--- src/rtl/waypoint_sequencer_if.sv ---
`default_nettype none
// ============================================================================
// Module      : waypoint_sequencer_if
// Description : Waypoint table write port and motor-drive target/arrival link.
// Revision    : 1.0 - initial release
// ============================================================================
interface waypoint_sequencer_if #(
    parameter int W  = 33,
    parameter int AW = 2
);
    logic          wr_en;
    logic [AW-1:0] wr_addr;
    logic [W-1:0]  wr_x;
    logic [W-1:0]  wr_y;
    logic          arrived;
    logic [W-1:0]  dX;
    logic [W-1:0]  dY;

    modport master (
        output wr_en, wr_addr, wr_x, wr_y, arrived,
        input  dX, dY
    );

    modport slave (
        input  wr_en, wr_addr, wr_x, wr_y, arrived,
        output dX, dY
    );
endinterface
`default_nettype wire

--- src/rtl/waypoint_sequencer.sv ---
`default_nettype none
// ============================================================================
// Module      : waypoint_sequencer
// Description : Steps the motor-drive target through a table of waypoints,
//               dwelling at each one after arrival.
// Revision    : 1.0 - initial release
// ============================================================================
module waypoint_sequencer #(
    parameter int W     = 33,
    parameter int AW    = 2,
    parameter int DWELL = 1000,
    parameter int GUARD = 2
) (
    input  wire logic          outclk,
    input  wire logic          rst_n,
    input  wire logic          start,
    input  wire logic          abort,
    input  wire logic          loop,
    input  wire logic [AW-1:0] wp_last,
    waypoint_sequencer_if.slave bus,
    output logic [AW-1:0]      wp_idx,
    output logic               active,
    output logic               dwelling,
    output logic               done
);
    localparam int c_NWP = 2 ** AW;
    localparam int c_GW  = $clog2(GUARD + 1);
    localparam int c_DW  = (DWELL > 1) ? $clog2(DWELL) : 1;

    localparam logic [1:0] c_IDLE  = 2'd0;
    localparam logic [1:0] c_DRIVE = 2'd1;
    localparam logic [1:0] c_DWELL = 2'd2;
    localparam logic [1:0] c_DONE  = 2'd3;

    logic [1:0]      r_state;
    logic [AW-1:0]   r_wp_idx;
    logic [W-1:0]    r_dx;
    logic [W-1:0]    r_dy;
    logic            r_loop;
    logic [AW-1:0]   r_last;
    logic [c_GW-1:0] r_guard;
    logic [c_DW-1:0] r_dwell;
    logic [W-1:0]    r_tab_x [c_NWP];
    logic [W-1:0]    r_tab_y [c_NWP];

    logic            w_idle_like;
    logic [AW-1:0]   w_next_idx;

    assign w_idle_like = (r_state == c_IDLE) || (r_state == c_DONE);
    assign w_next_idx  = r_wp_idx + AW'(1);

    assign bus.dX   = r_dx;
    assign bus.dY   = r_dy;
    assign wp_idx   = r_wp_idx;
    assign active   = (r_state == c_DRIVE) || (r_state == c_DWELL);
    assign dwelling = (r_state == c_DWELL);
    assign done     = (r_state == c_DONE);

    always_ff @(posedge outclk or negedge rst_n) begin
        if (!rst_n) begin
            r_state  <= c_IDLE;
            r_wp_idx <= '0;
            r_dx     <= '0;
            r_dy     <= '0;
            r_loop   <= 1'b0;
            r_last   <= '0;
            r_guard  <= '0;
            r_dwell  <= '0;
            for (int i = 0; i < c_NWP; i++) begin
                r_tab_x[i] <= '0;
                r_tab_y[i] <= '0;
            end
        end else begin
            // Table is only writable while no run is in progress.
            if (w_idle_like && bus.wr_en) begin
                r_tab_x[bus.wr_addr] <= bus.wr_x;
                r_tab_y[bus.wr_addr] <= bus.wr_y;
            end

            if (abort) begin
                r_state <= c_IDLE;
            end else begin
                case (r_state)
                    c_IDLE, c_DONE: begin
                        if (start) begin
                            r_loop   <= loop;
                            r_last   <= wp_last;
                            r_wp_idx <= '0;
                            r_dx     <= r_tab_x[0];
                            r_dy     <= r_tab_y[0];
                            r_guard  <= c_GW'(GUARD);
                            r_state  <= c_DRIVE;
                        end
                    end
                    c_DRIVE: begin
                        if (r_guard != '0) begin
                            r_guard <= r_guard - 1'b1;
                        end else if (bus.arrived) begin
                            r_dwell <= c_DW'(DWELL - 1);
                            r_state <= c_DWELL;
                        end
                    end
                    c_DWELL: begin
                        if (r_dwell != '0) begin
                            r_dwell <= r_dwell - 1'b1;
                        end else if (r_wp_idx != r_last) begin
                            r_wp_idx <= w_next_idx;
                            r_dx     <= r_tab_x[w_next_idx];
                            r_dy     <= r_tab_y[w_next_idx];
                            r_guard  <= c_GW'(GUARD);
                            r_state  <= c_DRIVE;
                        end else if (r_loop) begin
                            r_wp_idx <= '0;
                            r_dx     <= r_tab_x[0];
                            r_dy     <= r_tab_y[0];
                            r_guard  <= c_GW'(GUARD);
                            r_state  <= c_DRIVE;
                        end else begin
                            r_state <= c_DONE;
                        end
                    end
                    default: r_state <= c_IDLE;
                endcase
            end
        end
    end
endmodule
`default_nettype wire
--- src/flat_wrapper.sv ---
// flat-port wrapper written by rule: the top's interface ports become plain ports
module waypoint_sequencer_flat 
#(
    parameter int W     = 33,
    parameter int AW    = 2,
    parameter int DWELL = 1000,
    parameter int GUARD = 2
)
  (outclk, rst_n, start, abort, loop, wp_last, wp_idx, active, dwelling, done, bus_wr_en, bus_wr_addr, bus_wr_x, bus_wr_y, bus_arrived, bus_dX, bus_dY);
  waypoint_sequencer_if #(.W(W), .AW(AW)) bus_i ();
  input  wire logic outclk;
  input  wire logic rst_n;
  input  wire logic start;
  input  wire logic abort;
  input  wire logic loop;
  input  wire logic [AW-1:0] wp_last;
  output logic [AW-1:0] wp_idx;
  output logic active;
  output logic dwelling;
  output logic done;
  input wire logic [$bits(bus_i.wr_en)-1:0] bus_wr_en;
  input wire logic [$bits(bus_i.wr_addr)-1:0] bus_wr_addr;
  input wire logic [$bits(bus_i.wr_x)-1:0] bus_wr_x;
  input wire logic [$bits(bus_i.wr_y)-1:0] bus_wr_y;
  input wire logic [$bits(bus_i.arrived)-1:0] bus_arrived;
  output wire logic [$bits(bus_i.dX)-1:0] bus_dX;
  output wire logic [$bits(bus_i.dY)-1:0] bus_dY;
  assign bus_i.wr_en = bus_wr_en;
  assign bus_i.wr_addr = bus_wr_addr;
  assign bus_i.wr_x = bus_wr_x;
  assign bus_i.wr_y = bus_wr_y;
  assign bus_i.arrived = bus_arrived;
  assign bus_dX = bus_i.dX;
  assign bus_dY = bus_i.dY;
  waypoint_sequencer #(.W(W), .AW(AW), .DWELL(DWELL), .GUARD(GUARD)) u_core (.outclk(outclk), .rst_n(rst_n), .start(start), .abort(abort), .loop(loop), .wp_last(wp_last), .bus(bus_i), .wp_idx(wp_idx), .active(active), .dwelling(dwelling), .done(done));
endmodule
--- config.mk ---
export PLATFORM = ihp-sg13g2
export DESIGN_NAME = waypoint_sequencer_flat
export DESIGN_NICKNAME = d
export VERILOG_FILES = /design/src/rtl/waypoint_sequencer_if.sv /design/src/rtl/waypoint_sequencer.sv /design/src/flat_wrapper.sv
export SDC_FILE = /design/constraint.sdc
export NUM_CORES = 1
export LEC_CHECK = 0
export BUFFER_PORTS_ARGS = -buffer_cell sg13g2_buf_2
export CAP_MARGIN = 20
export CORE_MARGIN = 24
export CORE_UTILIZATION = 55
export DETAILED_ROUTE_END_ITERATION = 8
export PLACE_DENSITY = 0.82
export SYNTH_ARGS = -nofsm -noshare
export SYNTH_HDL_FRONTEND = slang
export SYNTH_SLANG_ARGS = --single-unit
--- constraint.sdc ---
create_clock -name outclk -period 1.9 [get_ports outclk]
set_input_delay 0 -clock outclk [delete_from_list [all_inputs] [get_ports outclk]]
set_output_delay 0 -clock outclk [all_outputs]
set_load 0.02 [all_outputs]
--- ihp-sg13g2_excerpts/config.mk ---
# From ihp-sg13g2/config.mk (excerpt)
# The design's config.mk overrides what is set with ?=.
export DONT_USE_CELLS += \
sg13g2_lgcp_1 \
sg13g2_sighold \
sg13g2_slgcp_1 \
sg13g2_dfrbp_2
export IO_PLACER_V ?= Metal2
export IO_PLACER_H ?= Metal3
export MIN_ROUTING_LAYER    ?= Metal2
export MAX_ROUTING_LAYER    ?= Metal5
--- ihp-sg13g2_excerpts/tech.lef ---
# From ihp-sg13g2/lef/sg13g2_tech.lef (excerpt)
LAYER Metal1
  TYPE ROUTING ;
  DIRECTION HORIZONTAL ;
  PITCH 0.42 ;
  WIDTH 0.16 ;
END Metal1
LAYER Metal2
  TYPE ROUTING ;
  DIRECTION VERTICAL ;
  PITCH 0.48 ;
  WIDTH 0.20 ;
END Metal2
LAYER Metal3
  TYPE ROUTING ;
  DIRECTION HORIZONTAL ;
  PITCH 0.42 ;
  WIDTH 0.20 ;
END Metal3
LAYER Metal4
  TYPE ROUTING ;
  DIRECTION VERTICAL ;
  PITCH 0.48 ;
  WIDTH 0.20 ;
END Metal4
LAYER Metal5
  TYPE ROUTING ;
  DIRECTION HORIZONTAL ;
  PITCH 0.42 ;
  WIDTH 0.20 ;
END Metal5
# From ihp-sg13g2/lef/sg13g2_stdcell.lef (excerpt)
SITE CoreSite
  CLASS CORE ;
  SIZE 0.48 BY 3.78 ;
END CoreSite
--- ihp-sg13g2_excerpts/setRC.tcl ---
# From ihp-sg13g2/setRC.tcl (excerpt)
# Resistance in kohm and capacitance in pF, per um of wire. Final timing uses extracted values instead.
set_layer_rc -layer Metal2 -resistance 2.53519E-03 -capacitance 1.69121E-04
set_layer_rc -layer Metal3 -resistance 1.54329E-03 -capacitance 1.82832E-04
set_layer_rc -layer Metal4 -resistance 6.31424E-04 -capacitance 1.66454E-04
set_layer_rc -layer Metal5 -resistance 6.84051E-04 -capacitance 8.57431E-05
set_wire_rc -signal -resistance 2.07259E-03 -capacitance 1.73072E-04
set_wire_rc -clock -resistance 2.48603E-03 -capacitance 1.44812E-04
--- ihp-sg13g2_excerpts/cells.lib ---
/* Parts of the Liberty data used for synthesis and timing (excerpt, values as in the source). It
   holds, for a selection of cell families, the type with the most instances after synthesis of run
   1. Some cells of the worst setup path after layout of run 1 are included. Some of that path's
   arcs have their delay table, with only the index points near the path's slews and loads. Where
   several tables fit an arc's edges, the slowest sets its delay; tables that set no delay on this
   path are left out. The other tables are samples, cut to their first index points. Everything else
   is left out. */
/* ihp-sg13g2/lib/sg13g2_stdcell_typ_1p20V_25C.lib */
library (sg13g2_stdcell_typ_1p20V_25C) {
  delay_model : table_lookup;
  capacitive_load_unit (1,pf);
  leakage_power_unit : "1pW";
  time_unit : "1ns";
  voltage_unit : "1V";
  input_threshold_pct_fall : 50;
  input_threshold_pct_rise : 50;
  nom_temperature : 25;
  nom_voltage : 1.2;
  output_threshold_pct_fall : 50;
  output_threshold_pct_rise : 50;
  slew_lower_threshold_pct_fall : 20;
  slew_lower_threshold_pct_rise : 20;
  slew_upper_threshold_pct_fall : 80;
  slew_upper_threshold_pct_rise : 80;
  operating_conditions (sg13g2_stdcell_typ_1p20V_25C) {
    process : 1;
    temperature : 25;
    voltage : 1.2;
  }
  lu_table_template (TIMING_DELAY_7x7ds1) {
    variable_1 : input_net_transition;
    variable_2 : total_output_net_capacitance;
  }
  power_lut_template (passive_POWER_7x1ds1) {
    variable_1 : input_transition_time;
  }
  cell (sg13g2_a221oi_1) {
    area : 14.5152;
    pin (Y) {
      direction : "output";
      function : "!((A1*A2)+(B1*B2)+C1)";
      timing () {
        related_pin : "A2";
        timing_sense : negative_unate;
        timing_type : combinational;
        when : "(A1 * B1 * !B2 * !C1)";
        cell_rise (TIMING_DELAY_7x7ds1) {
          index_1 ("0.0186, 0.0966, 0.174");
          index_2 ("0.001, 0.0234, 0.039");
          values ( \
            "0.118621, 0.318279, 0.455509", \
            "0.148888, 0.349803, 0.48724", \
            "0.16945, 0.373222, 0.510878" \
          );
        }
      }
    }
    pin (A1) {
      direction : "input";
      capacitance : 0.00296655;
      rise_capacitance : 0.00294125;
      fall_capacitance : 0.00299185;
    }
    pin (A2) {
      direction : "input";
      capacitance : 0.00300247;
      rise_capacitance : 0.00305076;
      fall_capacitance : 0.00295419;
    }
    pin (B1) {
      direction : "input";
      capacitance : 0.00292453;
      rise_capacitance : 0.00291621;
      fall_capacitance : 0.00293285;
    }
    pin (B2) {
      direction : "input";
      capacitance : 0.00302059;
      rise_capacitance : 0.00308525;
      fall_capacitance : 0.00295594;
    }
    pin (C1) {
      direction : "input";
      capacitance : 0.0028559;
      rise_capacitance : 0.00293337;
      fall_capacitance : 0.00277843;
    }
  }
  cell (sg13g2_buf_1) {
    area : 7.2576;
    cell_leakage_power : 110.317;
    pin (X) {
      direction : "output";
      function : "A";
    }
    pin (A) {
      direction : "input";
      capacitance : 0.00226339;
      rise_capacitance : 0.00229273;
      fall_capacitance : 0.00223405;
    }
  }
  cell (sg13g2_buf_8) {
    area : 23.5872;
    pin (X) {
      direction : "output";
      function : "A";
      timing () {
        related_pin : "A";
        timing_sense : positive_unate;
        timing_type : combinational;
        cell_fall (TIMING_DELAY_7x7ds1) {
          index_1 ("0.0966, 0.174, 0.3294, 0.6408");
          index_2 ("0.001, 0.1872, 0.312");
          values ( \
            "0.100198, 0.166951, 0.202729", \
            "0.124937, 0.193854, 0.229647", \
            "0.160674, 0.234479, 0.270332", \
            "0.209615, 0.292884, 0.329405" \
          );
        }
      }
    }
    pin (A) {
      direction : "input";
      capacitance : 0.00856578;
      rise_capacitance : 0.00870885;
      fall_capacitance : 0.00842272;
    }
  }
  cell (sg13g2_dfrbpq_1) {
    area : 48.9888;
    cell_leakage_power : 510.516;
    pin (Q) {
      direction : "output";
      function : "IQ";
      timing () {
        related_pin : "CLK";
        timing_sense : non_unate;
        timing_type : rising_edge;
        cell_fall (TIMING_DELAY_7x7ds1) {
          index_1 ("0.0186, 0.0966");
          index_2 ("0.0234, 0.039, 0.0648");
          values ( \
            "0.209118, 0.243731, 0.300859", \
            "0.246853, 0.281603, 0.338701" \
          );
        }
      }
    }
    pin (CLK) {
      direction : "input";
      capacitance : 0.00276968;
      rise_capacitance : 0.00296935;
      fall_capacitance : 0.00253673;
      internal_power () {
        rise_power (passive_POWER_7x1ds1) {
          index_1 ("0.0186, 0.0966");
          values ( \
            "0.0110468, 0.0106605" \
          );
        }
      }
    }
    pin (D) {
      direction : "input";
      capacitance : 0.00141962;
      rise_capacitance : 0.00140953;
      fall_capacitance : 0.00142972;
    }
    pin (RESET_B) {
      direction : "input";
      capacitance : 0.00508666;
      rise_capacitance : 0.00509659;
      fall_capacitance : 0.00507838;
    }
    ff (IQ,IQN) {
      clear : "RESET_B'";
      clocked_on : "CLK";
      next_state : "D";
    }
  }
  cell (sg13g2_mux2_1) {
    area : 18.144;
    cell_leakage_power : 246.339;
    pin (X) {
      direction : "output";
      function : "(!S*A0)+(S*A1)";
      timing () {
        related_pin : "S";
        timing_sense : negative_unate;
        timing_type : combinational;
        when : "(A0 * !A1)";
        cell_rise (TIMING_DELAY_7x7ds1) {
          index_1 ("0.0186, 0.0966, 0.174");
          index_2 ("0.001, 0.0234");
          values ( \
            "0.115562, 0.184804", \
            "0.148863, 0.218209", \
            "0.169573, 0.238893" \
          );
        }
      }
    }
    pin (A0) {
      direction : "input";
      capacitance : 0.00278055;
      rise_capacitance : 0.00282301;
      fall_capacitance : 0.00273808;
    }
    pin (A1) {
      direction : "input";
      capacitance : 0.00288461;
      rise_capacitance : 0.0029269;
      fall_capacitance : 0.00284232;
    }
    pin (S) {
      direction : "input";
      capacitance : 0.00505031;
      rise_capacitance : 0.00509659;
      fall_capacitance : 0.00500403;
    }
  }
  cell (sg13g2_nand2_2) {
    area : 10.8864;
    pin (Y) {
      direction : "output";
      function : "!(A*B)";
      timing () {
        related_pin : "B";
        timing_sense : negative_unate;
        timing_type : combinational;
        cell_fall (TIMING_DELAY_7x7ds1) {
          index_1 ("0.0966, 0.174, 0.3294");
          index_2 ("0.001, 0.0468, 0.078");
          values ( \
            "0.0573555, 0.170153, 0.237361", \
            "0.0707263, 0.201703, 0.271956", \
            "0.0874377, 0.253501, 0.332187" \
          );
        }
      }
    }
    pin (A) {
      direction : "input";
      capacitance : 0.00559162;
      rise_capacitance : 0.00568422;
      fall_capacitance : 0.00549903;
    }
    pin (B) {
      direction : "input";
      capacitance : 0.00571313;
      rise_capacitance : 0.00595231;
      fall_capacitance : 0.00547395;
    }
  }
  cell (sg13g2_nand2b_1) {
    area : 9.072;
    cell_leakage_power : 128.618;
    pin (Y) {
      direction : "output";
      function : "!(!A_N*B)";
    }
    pin (A_N) {
      direction : "input";
      capacitance : 0.00224218;
      rise_capacitance : 0.0022721;
      fall_capacitance : 0.00221226;
    }
    pin (B) {
      direction : "input";
      capacitance : 0.00302537;
      rise_capacitance : 0.00314371;
      fall_capacitance : 0.00290704;
    }
  }
  cell (sg13g2_o21ai_1) {
    area : 9.072;
    cell_leakage_power : 126.64;
    pin (Y) {
      direction : "output";
      function : "!((A1+A2)*B1)";
    }
    pin (A1) {
      direction : "input";
      capacitance : 0.00337155;
      rise_capacitance : 0.00346418;
      fall_capacitance : 0.00327892;
    }
    pin (A2) {
      direction : "input";
      capacitance : 0.0033406;
      rise_capacitance : 0.00352754;
      fall_capacitance : 0.00315366;
    }
    pin (B1) {
      direction : "input";
      capacitance : 0.00320963;
      rise_capacitance : 0.00329962;
      fall_capacitance : 0.00311964;
    }
  }
  cell (sg13g2_or4_1) {
    area : 14.5152;
    pin (X) {
      direction : "output";
      function : "(A+B+C+D)";
      timing () {
        related_pin : "B";
        timing_sense : positive_unate;
        timing_type : combinational;
        cell_fall (TIMING_DELAY_7x7ds1) {
          index_1 ("0.0186, 0.0966");
          index_2 ("0.0234, 0.039, 0.0648");
          values ( \
            "0.268258, 0.309495, 0.371542", \
            "0.294941, 0.336359, 0.39829" \
          );
        }
      }
    }
    pin (A) {
      direction : "input";
      capacitance : 0.00258785;
      rise_capacitance : 0.00260102;
      fall_capacitance : 0.00257468;
    }
    pin (B) {
      direction : "input";
      capacitance : 0.00249715;
      rise_capacitance : 0.00253225;
      fall_capacitance : 0.00246206;
    }
    pin (C) {
      direction : "input";
      capacitance : 0.00246439;
      rise_capacitance : 0.00251537;
      fall_capacitance : 0.00241342;
    }
    pin (D) {
      direction : "input";
      capacitance : 0.00238229;
      rise_capacitance : 0.00248657;
      fall_capacitance : 0.00227801;
    }
  }
}
Word level (Yosys, flattened, before mapping)
Index checks and enable logic that the tools add are counted.
{"block": "word_totals", "regBits": 349, "latchBits": 0, "ramBits": 0, "romBits": 0, "elab_cells": 98, "mem_count": 0}
{"block": "classes", "n_addsub": 3, "multipliers": 0, "n_div": 0, "order_cmp": 3, "eq_ne": 15, "shift": 0, "mux": 43, "bitwise_logic": 3, "reduce_logical": 15}
{"op": "$mux W33", "n": 13}
{"op": "$bwmux W132", "n": 2}
{"op": "$bmux W33 S2", "n": 2}
{"op": "$pmux W33 S2", "n": 2}
{"op": "$demux W33 S2", "n": 1}
{"op": "$mux W2", "n": 16}
{"op": "$mux W10", "n": 3}
{"op": "$pmux W10 S2", "n": 1}
{"op": "$reduce_and A5 Y1", "n": 3}
{"op": "$ne A3 B3 Y1 const B", "n": 4}
{"op": "$pmux W2 S3", "n": 2}
{"op": "$ne A2 B2 Y1 const B", "n": 5}
{"op": "$reduce_bool A10 Y1", "n": 1}
{"op": "$sub A10 B1 Y10 const B", "n": 1}
{"op": "$ge A3 B3 Y1 const B", "n": 2}
{"op": "$not A2 Y3", "n": 2}
{"op": "$reduce_bool A2 Y1", "n": 3}
{"op": "$eq A2 B2 Y1 const B", "n": 2}
{"op": "$pmux W2 S2", "n": 1}
{"op": "$reduce_and A4 Y1", "n": 1}
{"op": "$lt A3 B1 Y1 const B", "n": 1}
{"op": "$ne A3 B1 Y1 const B", "n": 1}
{"op": "$reduce_and A3 Y1", "n": 1}
{"op": "$add A2 B1 Y2 const B", "n": 1}
{"op": "9 further kinds", "n": 11}

Longest topological paths before layout
Gate-level depths: netlist of run 1.
{"block": "depth", "ltp_word": 8, "mapped_depth": 14}

Worst setup path before layout of run 1
No wires, ideal clock.
{"block": "synth_path", "kind": "reg2reg", "from": "register u_core.r_dwell[0]", "to": "register u_core.r_dy[13], in the netlist u_core.bus.dY[13]", "setup_ps": 119, "t_arrival_ps": 1315, "setup_slack_ps": 467, "path_stages_with_launch": 12, "n_path_buf": 6, "period_less_slack_ps": 1433, "cell_sequence": "dfrbpq_1 > buf_8 > or4_1 > buf_4 > nand3b_1 > a221oi_1 > buf_2 > nand2_2 > buf_4 > buf_16 > buf_16 > mux2_1"}
{"block": "synth_between", "elab_chain_len": 3}
{"item": "start: declaration", "line_no": "waypoint_sequencer.sv:42", "rtl": "logic [c_DW-1:0] r_dwell;"}
{"item": "start signal: assignment", "line_no": "waypoint_sequencer.sv:99", "rtl": "r_dwell <= c_DW'(DWELL - 1);"}
{"item": "start signal: assignment", "line_no": "waypoint_sequencer.sv:105", "rtl": "r_dwell <= r_dwell - 1'b1;"}
{"item": "$reduce_bool A10 Y1", "line_no": "waypoint_sequencer.sv:104", "rtl": "if (r_dwell != '0) begin"}
{"item": "$ne A2 B2 Y1 (no line)"}
{"item": "$reduce_and A5 Y1 (no line)"}
{"item": "end signal: assignment", "line_no": "waypoint_sequencer.sv:90", "rtl": "r_dy <= r_tab_y[0];"}
{"item": "end signal: assignment", "line_no": "waypoint_sequencer.sv:109", "rtl": "r_dy <= r_tab_y[w_next_idx];"}
{"item": "end signal: assignment", "line_no": "waypoint_sequencer.sv:115", "rtl": "r_dy <= r_tab_y[0];"}
{"item": "end: declaration", "line_no": "waypoint_sequencer.sv:38", "rtl": "logic [W-1:0] r_dy;"}
No other way between the ends.
A chain may end at the register's enable or synchronous reset.

Worst setup path in the final report of run 1
{"block": "layout_path", "from": "register u_core.r_dwell[0]", "to": "register u_core.r_dy[9], in the netlist u_core.bus.dY[9]"}
Same word-level chain as after synthesis.

Cells and area after synthesis of run 1, for the excerpt's cell types
{"cell": "dfrbpq_1", "n": 349, "total_area_um2": 17097.1}
{"cell": "mux2_1", "n": 337, "total_area_um2": 6114.5}
{"cell": "o21ai_1", "n": 139, "total_area_um2": 1261.0}
{"cell": "nand2b_1", "n": 130, "total_area_um2": 1179.4}
{"cell": "buf_1", "n": 86, "total_area_um2": 624.2}
{"cell": "a221oi_1", "n": 61, "total_area_um2": 885.4}
{"cell": "buf_8", "n": 3, "total_area_um2": 70.8}
{"cell": "or4_1", "n": 3, "total_area_um2": 43.5}
{"cell": "nand2_2", "n": 1, "total_area_um2": 10.9}
{"cell": "types not in the excerpt (26)", "n": 288, "total_area_um2": 2875.6}
{"cell": "all cells", "n": 1397, "total_area_um2": 30162.4}

Worst setup path after layout of run 1, arc by arc
Loads are pin plus wire capacitance. Wire resistance can move a delay away from a plain table lookup.
{"block": "layout_launch", "kind": "reg2reg", "launch_clock_arrival_ns": 0.3124}
{"cell": "dfrbpq_1", "arc": "CLK -> Q", "edges": "rise -> fall", "input_wire_delay_ns": 0.0000, "in_slew_ns": 0.0250, "fanout": 8, "load_pF": 0.0293, "arc_delay_ns": 0.2250}
{"cell": "or4_1", "arc": "B -> X", "edges": "fall -> fall", "input_wire_delay_ns": 0.0004, "in_slew_ns": 0.0953, "fanout": 6, "load_pF": 0.0238, "arc_delay_ns": 0.2955}
{"cell": "nand3b_1", "arc": "A_N -> Y", "edges": "fall -> fall", "input_wire_delay_ns": 0.0003, "in_slew_ns": 0.1052, "fanout": 1, "load_pF": 0.0072, "arc_delay_ns": 0.1481}
{"cell": "a221oi_1", "arc": "A2 -> Y", "edges": "fall -> rise", "input_wire_delay_ns": 0.0001, "in_slew_ns": 0.0968, "fanout": 2, "load_pF": 0.0107, "arc_delay_ns": 0.2363}
{"cell": "nand2_2", "arc": "B -> Y", "edges": "rise -> fall", "input_wire_delay_ns": 0.0001, "in_slew_ns": 0.1954, "fanout": 6, "load_pF": 0.0635, "arc_delay_ns": 0.2463}
{"cell": "buf_8", "arc": "A -> X", "edges": "fall -> fall", "input_wire_delay_ns": 0.0011, "in_slew_ns": 0.2074, "fanout": 8, "load_pF": 0.0639, "arc_delay_ns": 0.1549}
{"cell": "buf_2", "arc": "A -> X", "edges": "fall -> fall", "input_wire_delay_ns": 0.0019, "in_slew_ns": 0.0449, "fanout": 8, "load_pF": 0.0581, "arc_delay_ns": 0.1471}
{"cell": "mux2_1", "arc": "S -> X", "edges": "fall -> rise", "input_wire_delay_ns": 0.0014, "in_slew_ns": 0.0977, "fanout": 1, "load_pF": 0.0060, "arc_delay_ns": 0.1646}
{"block": "layout_path_end", "t_arrival_ns": 1.9355, "t_required_ns": 2.0974, "setup_slack_ns": 0.1619}

==> impl_metrics.json, run 1 <==
{
  "status": "finished, final reports clean",
  "cts_root_buf": "buf_8",
  "hold_viol_final": 0,
  "track_usage": 0.0968,
  "clk_transition_reported_paths_ns": 0.03,
  "clock-sinks": 349,
  "yosysTopAreaCellShare": 0.567,
  "yosysWarnings": 1,
  "area.growth.synth_to_final_pct": 18.7,
  "worst_pin_slew_ns": 0.307,
  "cts_made_buffers": 53,
  "ys_ff_latch": 349,
  "cts_tree": "built",
  "io_buffers": 147,
  "path_delay_family": "simple AND/OR/NAND/NOR gates",
  "nWellTaps": 0,
  "start_kind": "flip-flop",
  "grt_first_pass_wirelength_um": 92400,
  "path_cells": "or4_1 -> nand3b_1 -> a221oi_1 -> nand2_2 -> buf_8 -> buf_2 -> mux2_1",
  "ioPinCount": 148,
  "vias": 12222,
  "dieArea_um2": 79600,
  "powerDensity_nw_per_um2": 735,
  "end_kind": "flip-flop",
  "peakVddDrop_mv": 10.5,
  "rsz0062_at_grt": "false",
  "remaining_drc_errors": 0,
  "synth_fp_nets": 1474,
  "drv_fanout": 0,
  "cts_resized": 0,
  "n_fill_cell": 2273,
  "syn_avg_cell_area_um2": 21.6,
  "ys_seq_area_frac": 0.567,
  "tns_ns": 0,
  "drv_cap": 0,
  "drt-vias-per-instance": 6.84,
  "antenna_found_initial": 0,
  "drv_slew": 0,
  "die_h_um": 282,
  "overflow": 0,
  "syn-cell-area_um2": 30200,
  "drtAntennaViolNets": 0,
  "first_pass_iters": 5,
  "start_util": 0.560,
  "synth_cells": 1397,
  "final_layout_size_suffix_gt1_frac": 0.140,
  "p_leak_uw": 1.45,
  "cts_buffer_depth": 3,
  "cp_max_fo": 8,
  "cp_data_arrival_time_ns": 1.94,
  "post-cts-setup-buffers": 0,
  "ys_types": 35,
  "worst_clock_skew_ns": 0.0101,
  "insertion_delay_ns": 0.32,
  "num_rows": 61,
  "fin_crit_sh": 0.915,
  "critPathKind": "reg2reg",
  "nNetsFinal": 1862,
  "critPathRequiredTime_ns": 2.10,
  "die_x_um": 282,
  "gp_congestion": 0.520,
  "rrSetupSlack_ns": 0.16,
  "dp_hpwl_um": 44300,
  "rr_worst_depth": 7,
  "hold_depth": 4,
  "cp_slowest_cell": "or4_1",
  "totalWireLength_um": 60400,
  "holdCritPathClass": "in2reg",
  "drtIter0Drc": 780,
  "synthTopCellsByArea": "dfrbpq_1 57%, mux2_1 20%, o21ai_1 4.2%, nand2b_1 3.9%, a221oi_1 2.9%",
  "yosysTopAreaCell": "dfrbpq_1",
  "regToRegStartpoint": "u_core.r_dwell[0]",
  "grt_pass1_vias": 12763,
  "final_cells": 1788,
  "antenna_cells": 0,
  "place_inst": 1658,
  "cts_hold_buf": 72,
  "grt_max_degree": 9,
  "routedWlPerCell_um": 33.8,
  "timing.rr.end": "u_core.bus.dY[9]",
  "hold_path_end": "u_core.r_state[1]",
  "core_um2": 53900,
  "fmax_mhz": 575,
  "period_minus_slack_ns": 1.74,
  "setup_viol": 0,
  "max-slew-margin-rel": 0.878,
  "slowest_delay_ns": 0.30,
  "htree_levels": 3,
  "min_from": "bus_arrived",
  "crit_buf_inv": 2
}
## worst register-to-register path, stage delays in order (launching register included)
cell      delay [ns]
dfrbpq_1        0.22
or4_1           0.30
nand3b_1        0.15
a221oi_1        0.24
nand2_2         0.25
buf_8           0.16
buf_2           0.15
mux2_1          0.17
## cell usage after synthesis
master,number
dfrbpq_1,349
mux2_1,337
o21ai_1,139
nand2b_1,130
buf_1,86
nor2_1,84
a221oi_1,61
or3_1,60
a21oi_1,23
buf_2,20
nor3_1,17
inv_1,14
nor4_1,11
nand2_1,10
nor2b_1,8
a22oi_1,6
buf_4,6
nand4_1,5
buf_16,3
buf_8,3
nor2_2,3
or4_1,3
a21o_1,2
and2_1,2
nand3_1,2
nor4_2,2
xnor2_1,2
xor2_1,2
and3_1,1
and4_1,1
inv_2,1
inv_8,1
nand2_2,1
nand2b_2,1
nand3b_1,1
## power by group
group / switching [µW] / internal, µW
registers: 1060 / 13300
clock network: 2100 / 4030
logic: 2870 / 2930
## cell type report
cell class | instances | area (µm²) | area share
Inverter | 16 | 102 | 0.00284
Multi-Input combinational cell | 914 | 11900 | 0.331
Sequential cell | 349 | 17100 | 0.478
Clock buffer | 58 | 2410 | 0.0674
Timing Repair Buffer | 451 | 4330 | 0.121
## layer usage
layer	vias to the layer above	GRT usage	wire length (µm)
Metal5	-	0	53
Metal4	6	0.00512	2380
Metal3	372	0.153	26700
Metal2	5759	0.238	31200
Metal1	6085	-	-
## registers in the layout, summed over array words and instances, names as in the netlist, 10 cells and up
signal	cells
u_core.r_tab_x	132
u_core.bus.dX	33
u_core.r_tab_y	132
u_core.r_dwell	10
u_core.bus.dY	33
## how the worst max path moves through the flow
stage	cells after the start	start	slack (ns)	end
finish	7	u_core.r_dwell[0]	0.16	u_core.bus.dY[9]
detailed placement	7	u_core.r_dwell[0]	0.18	u_core.bus.dY[9]
floorplan	11	u_core.r_dwell[0]	0.47	u_core.bus.dY[13]
global placement	7	u_core.r_dwell[0]	0.23	u_core.bus.dY[15]
CTS	7	u_core.r_dwell[0]	0.17	u_core.bus.dY[9]
global route	7	u_core.r_dwell[0]	0.04	u_core.bus.dY[16]
## cells in the final DEF (no fill, tap or decap), types with 3 or more instances in the layout
master         instances
nor2_1                84
dfrbpq_1             349
o21ai_1              139
buf_1                196
mux2_1               337
nor4_1                11
or4_1                  3
nand4_1                5
or3_1                 60
a21oi_1               23
nor2b_1                8
buf_4                  5
a221oi_1              61
nor3_1                17
inv_1                 14
buf_8                 13
buf_2                175
nand2_1               10
dlygate4sd3_1         72
nand2b_1             130
buf_16                48
a22oi_1                6
nor2_2                 3
## stage by stage
step | area, µm² | power (µW) | utilization | hold slack [ns] | worst slack, ns
after floorplan | 30200 | 18100 | - | 0.0970 | 0.467
after global placement | 32200 | 19800 | 0.598 | 0.187 | 0.229
after detailed placement | 32200 | 20100 | 0.598 | 0.189 | 0.175
after CTS | 35800 | 26300 | 0.664 | 0.0218 | 0.167
after global routing | 35800 | 27300 | 0.664 | 0.0516 | 0.0412
final | 35800 | 26300 | 0.664 | 0.0466 | 0.162
## cell families after synthesis
kind of cell | count (synthesis) | share of synthesized area
flip-flops | 349 | 0.567
multiplexers | 337 | 0.203
AO/OA/AOI/OAI | 231 | 0.0811
AND/OR/NAND/NOR | 342 | 0.108
XOR/XNOR | 4 | 0.00192
buffers and inverters | 134 | 0.0398
Power figures use the tool's default switching activity.
==> run 2, diff against run 1 <==
--- a/config.mk
+++ b/config.mk
@@ -5,12 +5,12 @@
 export SDC_FILE = /design/constraint.sdc
 export NUM_CORES = 1
 export LEC_CHECK = 0
-export BUFFER_PORTS_ARGS = -buffer_cell sg13g2_buf_2
 export CAP_MARGIN = 20
 export CORE_MARGIN = 24
 export CORE_UTILIZATION = 55
 export DETAILED_ROUTE_END_ITERATION = 8
-export PLACE_DENSITY = 0.82
+export DONT_BUFFER_PORTS = 1
+export PLACE_DENSITY = 0.79
 export SYNTH_ARGS = -nofsm -noshare
 export SYNTH_HDL_FRONTEND = slang
 export SYNTH_SLANG_ARGS = --single-unit
==> run 2 against run 1 <==
Effect of this change:
- the flow now finishes with violations (negative hold slack)
- cell count is 11% lower
- largest power group unchanged
- register-to-register slack improved by 0.08 ns
- largest cell class unchanged
- final area decreased by 4.4%
- sequential power increased by 3%
- non-clock buffer count fell by 197
==> impl_metrics.json, run 2 (same netlist as run 1, synthesis figures left out) <==
{
  "cp_slowest_cell": "dfrbpq_1",
  "track_usage": 0.0912,
  "start_kind": "flip-flop",
  "slowest_delay_ns": 0.24,
  "drtIter0Drc": 703,
  "io_buffers": 0,
  "remaining_drc_errors": 0,
  "overflow": 0,
  "totalWireLength_um": 56700,
  "wl_metal2_um": 29600,
  "final_layout_size_suffix_gt1_frac": 0.0673,
  "regToRegStartpoint": "u_core.r_state[0]",
  "fin_crit_sh": 0.874,
  "mostFrequentLayoutCells": "349 x dfrbpq_1, 337 x mux2_1, 139 x o21ai_1",
  "cts_tree": "built",
  "area.growth.synth_to_final_pct": 13.5,
  "dp_hpwl_um": 39800,
  "n_fill_cell": 2385,
  "cp_data_arrival_time_ns": 1.85,
  "holdCritPathClass": "in2async",
  "worst_clock_skew_ns": 0.0109,
  "grt_first_pass_wirelength_um": 87900,
  "cts_made_buffers": 53,
  "drv_fanout": 0,
  "powerDensity_nw_per_um2": 752,
  "hold_viol_final": 101,
  "cts_buffer_depth": 3,
  "drv_cap": 0,
  "drt-vias-per-instance": 7.10,
  "regArea_um2": 17100,
  "htree_levels": 3,
  "core_um2": 53900,
  "period_minus_slack_ns": 1.66,
  "end_kind": "flip-flop",
  "nNetsFinal": 1665,
  "grt_pass1_vias": 12020,
  "critPathKind": "reg2reg",
  "rsz0062_at_grt": "false",
  "critPathRequiredTime_ns": 2.09,
  "violations": "negative hold slack",
  "grt_max_degree": 350,
  "path_cells": "nand2b_2 -> inv_2 -> nor2_2 -> inv_1 -> o21ai_1 -> a221oi_1 -> nand2_2 -> buf_4 -> buf_1 -> mux2_1",
  "clk_transition_reported_paths_ns": 0.03,
  "cts_root_buf": "buf_8",
  "top_regs": "u_core.r_tab_x x132, u_core.r_tab_y x132",
  "dr_wl_metal4_um": 1310,
  "crit_start": "u_core.r_state[0]",
  "status": "complete, but fails checks",
  "max-slew-margin-rel": 0.702,
  "nWellTaps": 0,
  "final_common_cell": "dfrbpq_1",
  "insertion_delay_ns": 0.32,
  "clock-sinks": 349,
  "first_pass_iters": 4,
  "fmax_mhz": 602,
  "gp_congestion": 0.523,
  "holdWs_ns": -0.161,
  "p_total_uw": 25700,
  "routedWlPerCell_um": 35.6,
  "antenna_cells": 0,
  "routed.top_layer": "Metal5",
  "multi_input_area_um2": 11900,
  "cp_max_fo": 7,
  "vias": 11300,
  "worst_pin_slew_ns": 0.748,
  "drtAntennaViolNets": 0,
  "die_x_um": 282,
  "dieArea_um2": 79600,
  "start_util": 0.560,
  "setup_viol": 0,
  "num_rows": 61,
  "ioPinCount": 148,
  "antenna_found_initial": 0,
  "peakVddDrop_mv": 16.9,
  "tns_ns": 0,
  "wl_metal3_um": 25800,
  "p_leak_uw": 1.53,
  "die_h_um": 282,
  "drv_slew": 0
}
==> run 2: cell count changes in the layout (fill, tap and decap cells not counted), sizes merged <==
cell,previous run,this run
dlygate4sd3,72,79
buf,437,233
==> run 2: metrics by stage <==
stage	cells	utilization	worst slack, ns	instance area (µm²)
floorplan	1397	-	0.467	30200
global placement	1454	0.566	0.285	30500
detailed placement	1454	0.566	0.236	30500
CTS	1590	0.635	0.211	34200
global route	1591	0.635	0.0595	34200
finish	1591	0.635	0.239	34200
==> run 2: critical path: cells and delay by family, from the launching register on <==
family | cells | cell delay [ns]
mux | 1 | 0.15
flops | 1 | 0.24
simple gates | 3 | 0.45
compound gates | 2 | 0.19
buf+inv | 4 | 0.50
==> run 2: metal layers <==
| layer | track usage | vias to the layer above |
|---|---|---|
| Metal5 | 0 | - |
| Metal1 | - | 5667 |
| Metal4 | 0.00101 | 3 |
| Metal2 | 0.222 | 5402 |
| Metal3 | 0.149 | 228 |
==> run 2: cell type report <==
type / instances / area share
inverter: 16 / 0.00297
multi-input combinational: 914 / 0.347
clock buffer: 58 / 0.0705
sequential: 349 / 0.499
timing repair buffer: 254 / 0.0807
==> run 2: path summary, 6_finish.rpt <==
| check | endpoint | slack [ns] | depth (start not counted) |
|---|---|---|---|
| worst max-delay path | u_core.bus.dY[17] | 0.24 | 10 |
| worst min-delay path | u_core.r_loop | -0.16 | 0 |
| worst max register to register | u_core.bus.dY[17] | 0.24 | 10 |
| worst min register to register | u_core.r_guard[0] | 0.31 | 2 |
| max in group asynchronous | u_core.bus.dX[9] | 1.53 | 0 |
| min in group outclk | u_core.r_tab_y[94] | 0.04 | 4 |
==> run 2: what timing repair did <==
item | in CTS | in global routing
hold buffers | 78 | 1
endpoints found under the hold margin | 278 | 1
setup buffers | 0 | 0
setup endpoints to repair | 0 | 0
gates resized for setup | 0 | 0
==> run 2: report_power, final <==
part,total (µW),switching (µW),internal [µW]
Combinational,4660,2100,2560
Clock,6190,2150,4040
Sequential,14900,1540,13300
==> run 3, diff against run 2 <==
--- a/config.mk
+++ b/config.mk
@@ -5,6 +5,7 @@
 export SDC_FILE = /design/constraint.sdc
 export NUM_CORES = 1
 export LEC_CHECK = 0
+export ABC_AREA = 1
 export CAP_MARGIN = 20
 export CORE_MARGIN = 24
 export CORE_UTILIZATION = 55
==> run 3 against run 2 <==
Effect of this change:
- the run still ends with negative hold slack unresolved
- maximum frequency is 4.1% lower
- area after synthesis is 2.5% lower
- worst hold slack better by 0.041 ns
- sequential share of layout area is 0.73 points higher
- cell count is 32% higher
- critical endpoint is now u_core.bus.dY[4]
- highest routed layer unchanged
==> impl_metrics.json, run 3 <==
{
  "status": "complete, but fails checks",
  "violations": "negative hold slack",
  "grt_pass1_vias": 13599,
  "dr_wl_metal4_um": 2910,
  "peakVddDrop_mv": 9.65,
  "clk_transition_reported_paths_ns": 0.03,
  "fmax_mhz": 577,
  "track_usage": 0.101,
  "grt_first_pass_wirelength_um": 94500,
  "top_regs": "u_core.r_tab_x x132, u_core.r_tab_y x132",
  "routedWlPerCell_um": 29.1,
  "drt-vias-per-instance": 6.55,
  "critPathRequiredTime_ns": 2.10,
  "drtAntennaViolNets": 0,
  "final_layout_size_suffix_gt1_frac": 0.0508,
  "num_rows": 60,
  "htree_levels": 3,
  "mostFrequentLayoutCells": "409 x nand2_1, 349 x dfrbpq_1, 300 x nor2_1",
  "regToRegStartpoint": "u_core.r_dwell[0]",
  "drtIter0Drc": 956,
  "start_util": 0.562,
  "grt_max_degree": 350,
  "fin_crit_sh": 0.911,
  "synth_cells": 1879,
  "overflow": 0,
  "wl_metal3_um": 26400,
  "area.growth.synth_to_final_pct": 14.7,
  "timing.rr.end": "u_core.bus.dY[4]",
  "syn-cell-area_um2": 29400,
  "period_minus_slack_ns": 1.73,
  "synthTopCellsByArea": "dfrbpq_1 58%, nand2_1 10%, nor2_1 7.4%, o21ai_1 6.1%, a21oi_1 4.5%",
  "cts_buffer_depth": 3,
  "critPathKind": "reg2reg",
  "dp_hpwl_um": 44100,
  "setup_viol": 0,
  "gp_congestion": 0.498,
  "max-slew-margin-rel": 0.654,
  "ioPinCount": 148,
  "drv_fanout": 0,
  "ys_types": 23,
  "yosysMostFrequentCell": "nand2_1",
  "yosysWarnings": 1,
  "antenna_cells": 0,
  "yosysTopAreaCell": "dfrbpq_1",
  "drv_cap": 0,
  "hold_viol_final": 13,
  "holdCritPathClass": "in2async",
  "powerDensity_nw_per_um2": 830,
  "dieArea_um2": 78000,
  "rrSetupSlack_ns": 0.17,
  "endpoint": "u_core.bus.dY[4]",
  "ys_ff_latch": 349,
  "p_leak_uw": 1.40,
  "worst_pin_slew_ns": 0.867,
  "cts_made_buffers": 53,
  "first_pass_iters": 5,
  "synth_commonest_cells": "409 x nand2_1, 349 x dfrbpq_1, 300 x nor2_1",
  "io_buffers": 0,
  "rr_worst_depth": 10,
  "cp_data_arrival_time_ns": 1.93,
  "die_h_um": 279,
  "worst_clock_skew_ns": 0.00916,
  "final_core_utilization": 0.644,
  "totalWireLength_um": 61300,
  "nWellTaps": 0,
  "yosysTopAreaCellShare": 0.581,
  "insertion_delay_ns": 0.33,
  "syn_avg_cell_area_um2": 15.7,
  "remaining_drc_errors": 0,
  "die_x_um": 279,
  "cts_tree": "built",
  "wl_metal2_um": 31900,
  "crit_start": "u_core.r_dwell[0]",
  "clock-sinks": 349,
  "synth_fp_nets": 1956,
  "ys_seq_area_frac": 0.581,
  "cts_root_buf": "buf_8",
  "cp_max_fo": 8,
  "tns_ns": 0,
  "final_common_cell": "nand2_1",
  "rsz0062_at_grt": "false",
  "antenna_found_initial": 0,
  "end_kind": "flip-flop",
  "vias": 13788,
  "start_kind": "flip-flop",
  "synthFlopType": "dfrbpq_1",
  "post-cts-setup-buffers": 0,
  "holdWs_ns": -0.120,
  "drv_slew": 0,
  "core_um2": 52400,
  "nNetsFinal": 2179
}
-- run 3: changes by cell type after synthesis, moves of 60 or more --
cell,delta
nor2_1,+216
a21oi_1,+122
mux2_1,-334
a221oi_1,-61
or3_1,-60
nand3_1,+88
nand2_1,+399
nand2b_1,-120
inv_1,+98
-- run 3: how the worst min path moves through the flow --
stage,end,depth (start not counted)
2_1_floorplan,u_core.bus.dX[0],0
3_3_place_gp,u_core.r_tab_y[91],2
3_5_place_dp,u_core.r_tab_y[91],2
4_1_cts,u_core.r_tab_y[12],5
5_1_grt,u_core.r_tab_y[77],5
6_report,u_core.r_tab_x[0],0
-- run 3: per-stage QoR --
stage | instances | hold WS [ns] | instance area (µm²) | worst slack [ns] | power, µW
2_1_floorplan | 1879 | 0.0970 | 29400 | 0.504 | 19800
3_3_place_gp | 1969 | 0.110 | 30100 | 0.258 | 21300
3_5_place_dp | 1969 | 0.113 | 30100 | 0.210 | 21600
4_1_cts | 2105 | 0.00734 | 33700 | 0.186 | 28000
5_1_grt | 2105 | 0.0191 | 33700 | 0.0150 | 29300
6_report | 2105 | -0.120 | 33700 | 0.168 | 28000
-- run 3: per-layer routing --
metal	share of wire	global-route usage
Metal2	0.52	0.255
Metal3	0.43	0.158
Metal4	0.047	0.00226
Metal5	0.0010	0
-- run 3: critical path: stages (launching register included) --
cell and delay [ns]:
dfrbpq_1 0.20, nor2_2 0.07, nand4_1 0.18, nor3_2 0.18
nand4_1 0.25, nand2_2 0.08, nand3_1 0.14, buf_2 0.18
buf_1 0.18, nand2_1 0.08, nand2_1 0.07
-- run 3: cell type report --
class,count,area (µm²)
fillers,2505,18600
flip-flops and latches,349,17100
multi-input cells,1286,10600
repair buffers,299,3030
clock buffers,58,2410
inverters,113,617
-- run 3: what timing repair did --
action / 4_1_cts / 5_1_grt
gates resized for setup: 0 / 1
hold buffers: 78 / 0
endpoints found under the hold margin: 274 / 0
setup endpoints to repair: 0 / 1
-- run 3: cells by family (layout without fill, tap and decap cells) --
family,Yosys count,count (layout),synth area share
buffers and inverters,244,470,0.0590
AND/OR/NAND/NOR,895,895,0.235
flip-flops,349,349,0.581
XOR/XNOR,2,2,0.000987
multiplexers,3,3,0.00185
AO/OA/AOI/OAI,386,386,0.122
-- run 3: power by group --
group | internal, µW | total [µW] | switching (µW)
Clock | 4040 | 6180 | 2150
Combinational | 2220 | 5430 | 3210
Sequential | 14700 | 16400 | 1720
Total | 20900 | 28000 | 7080
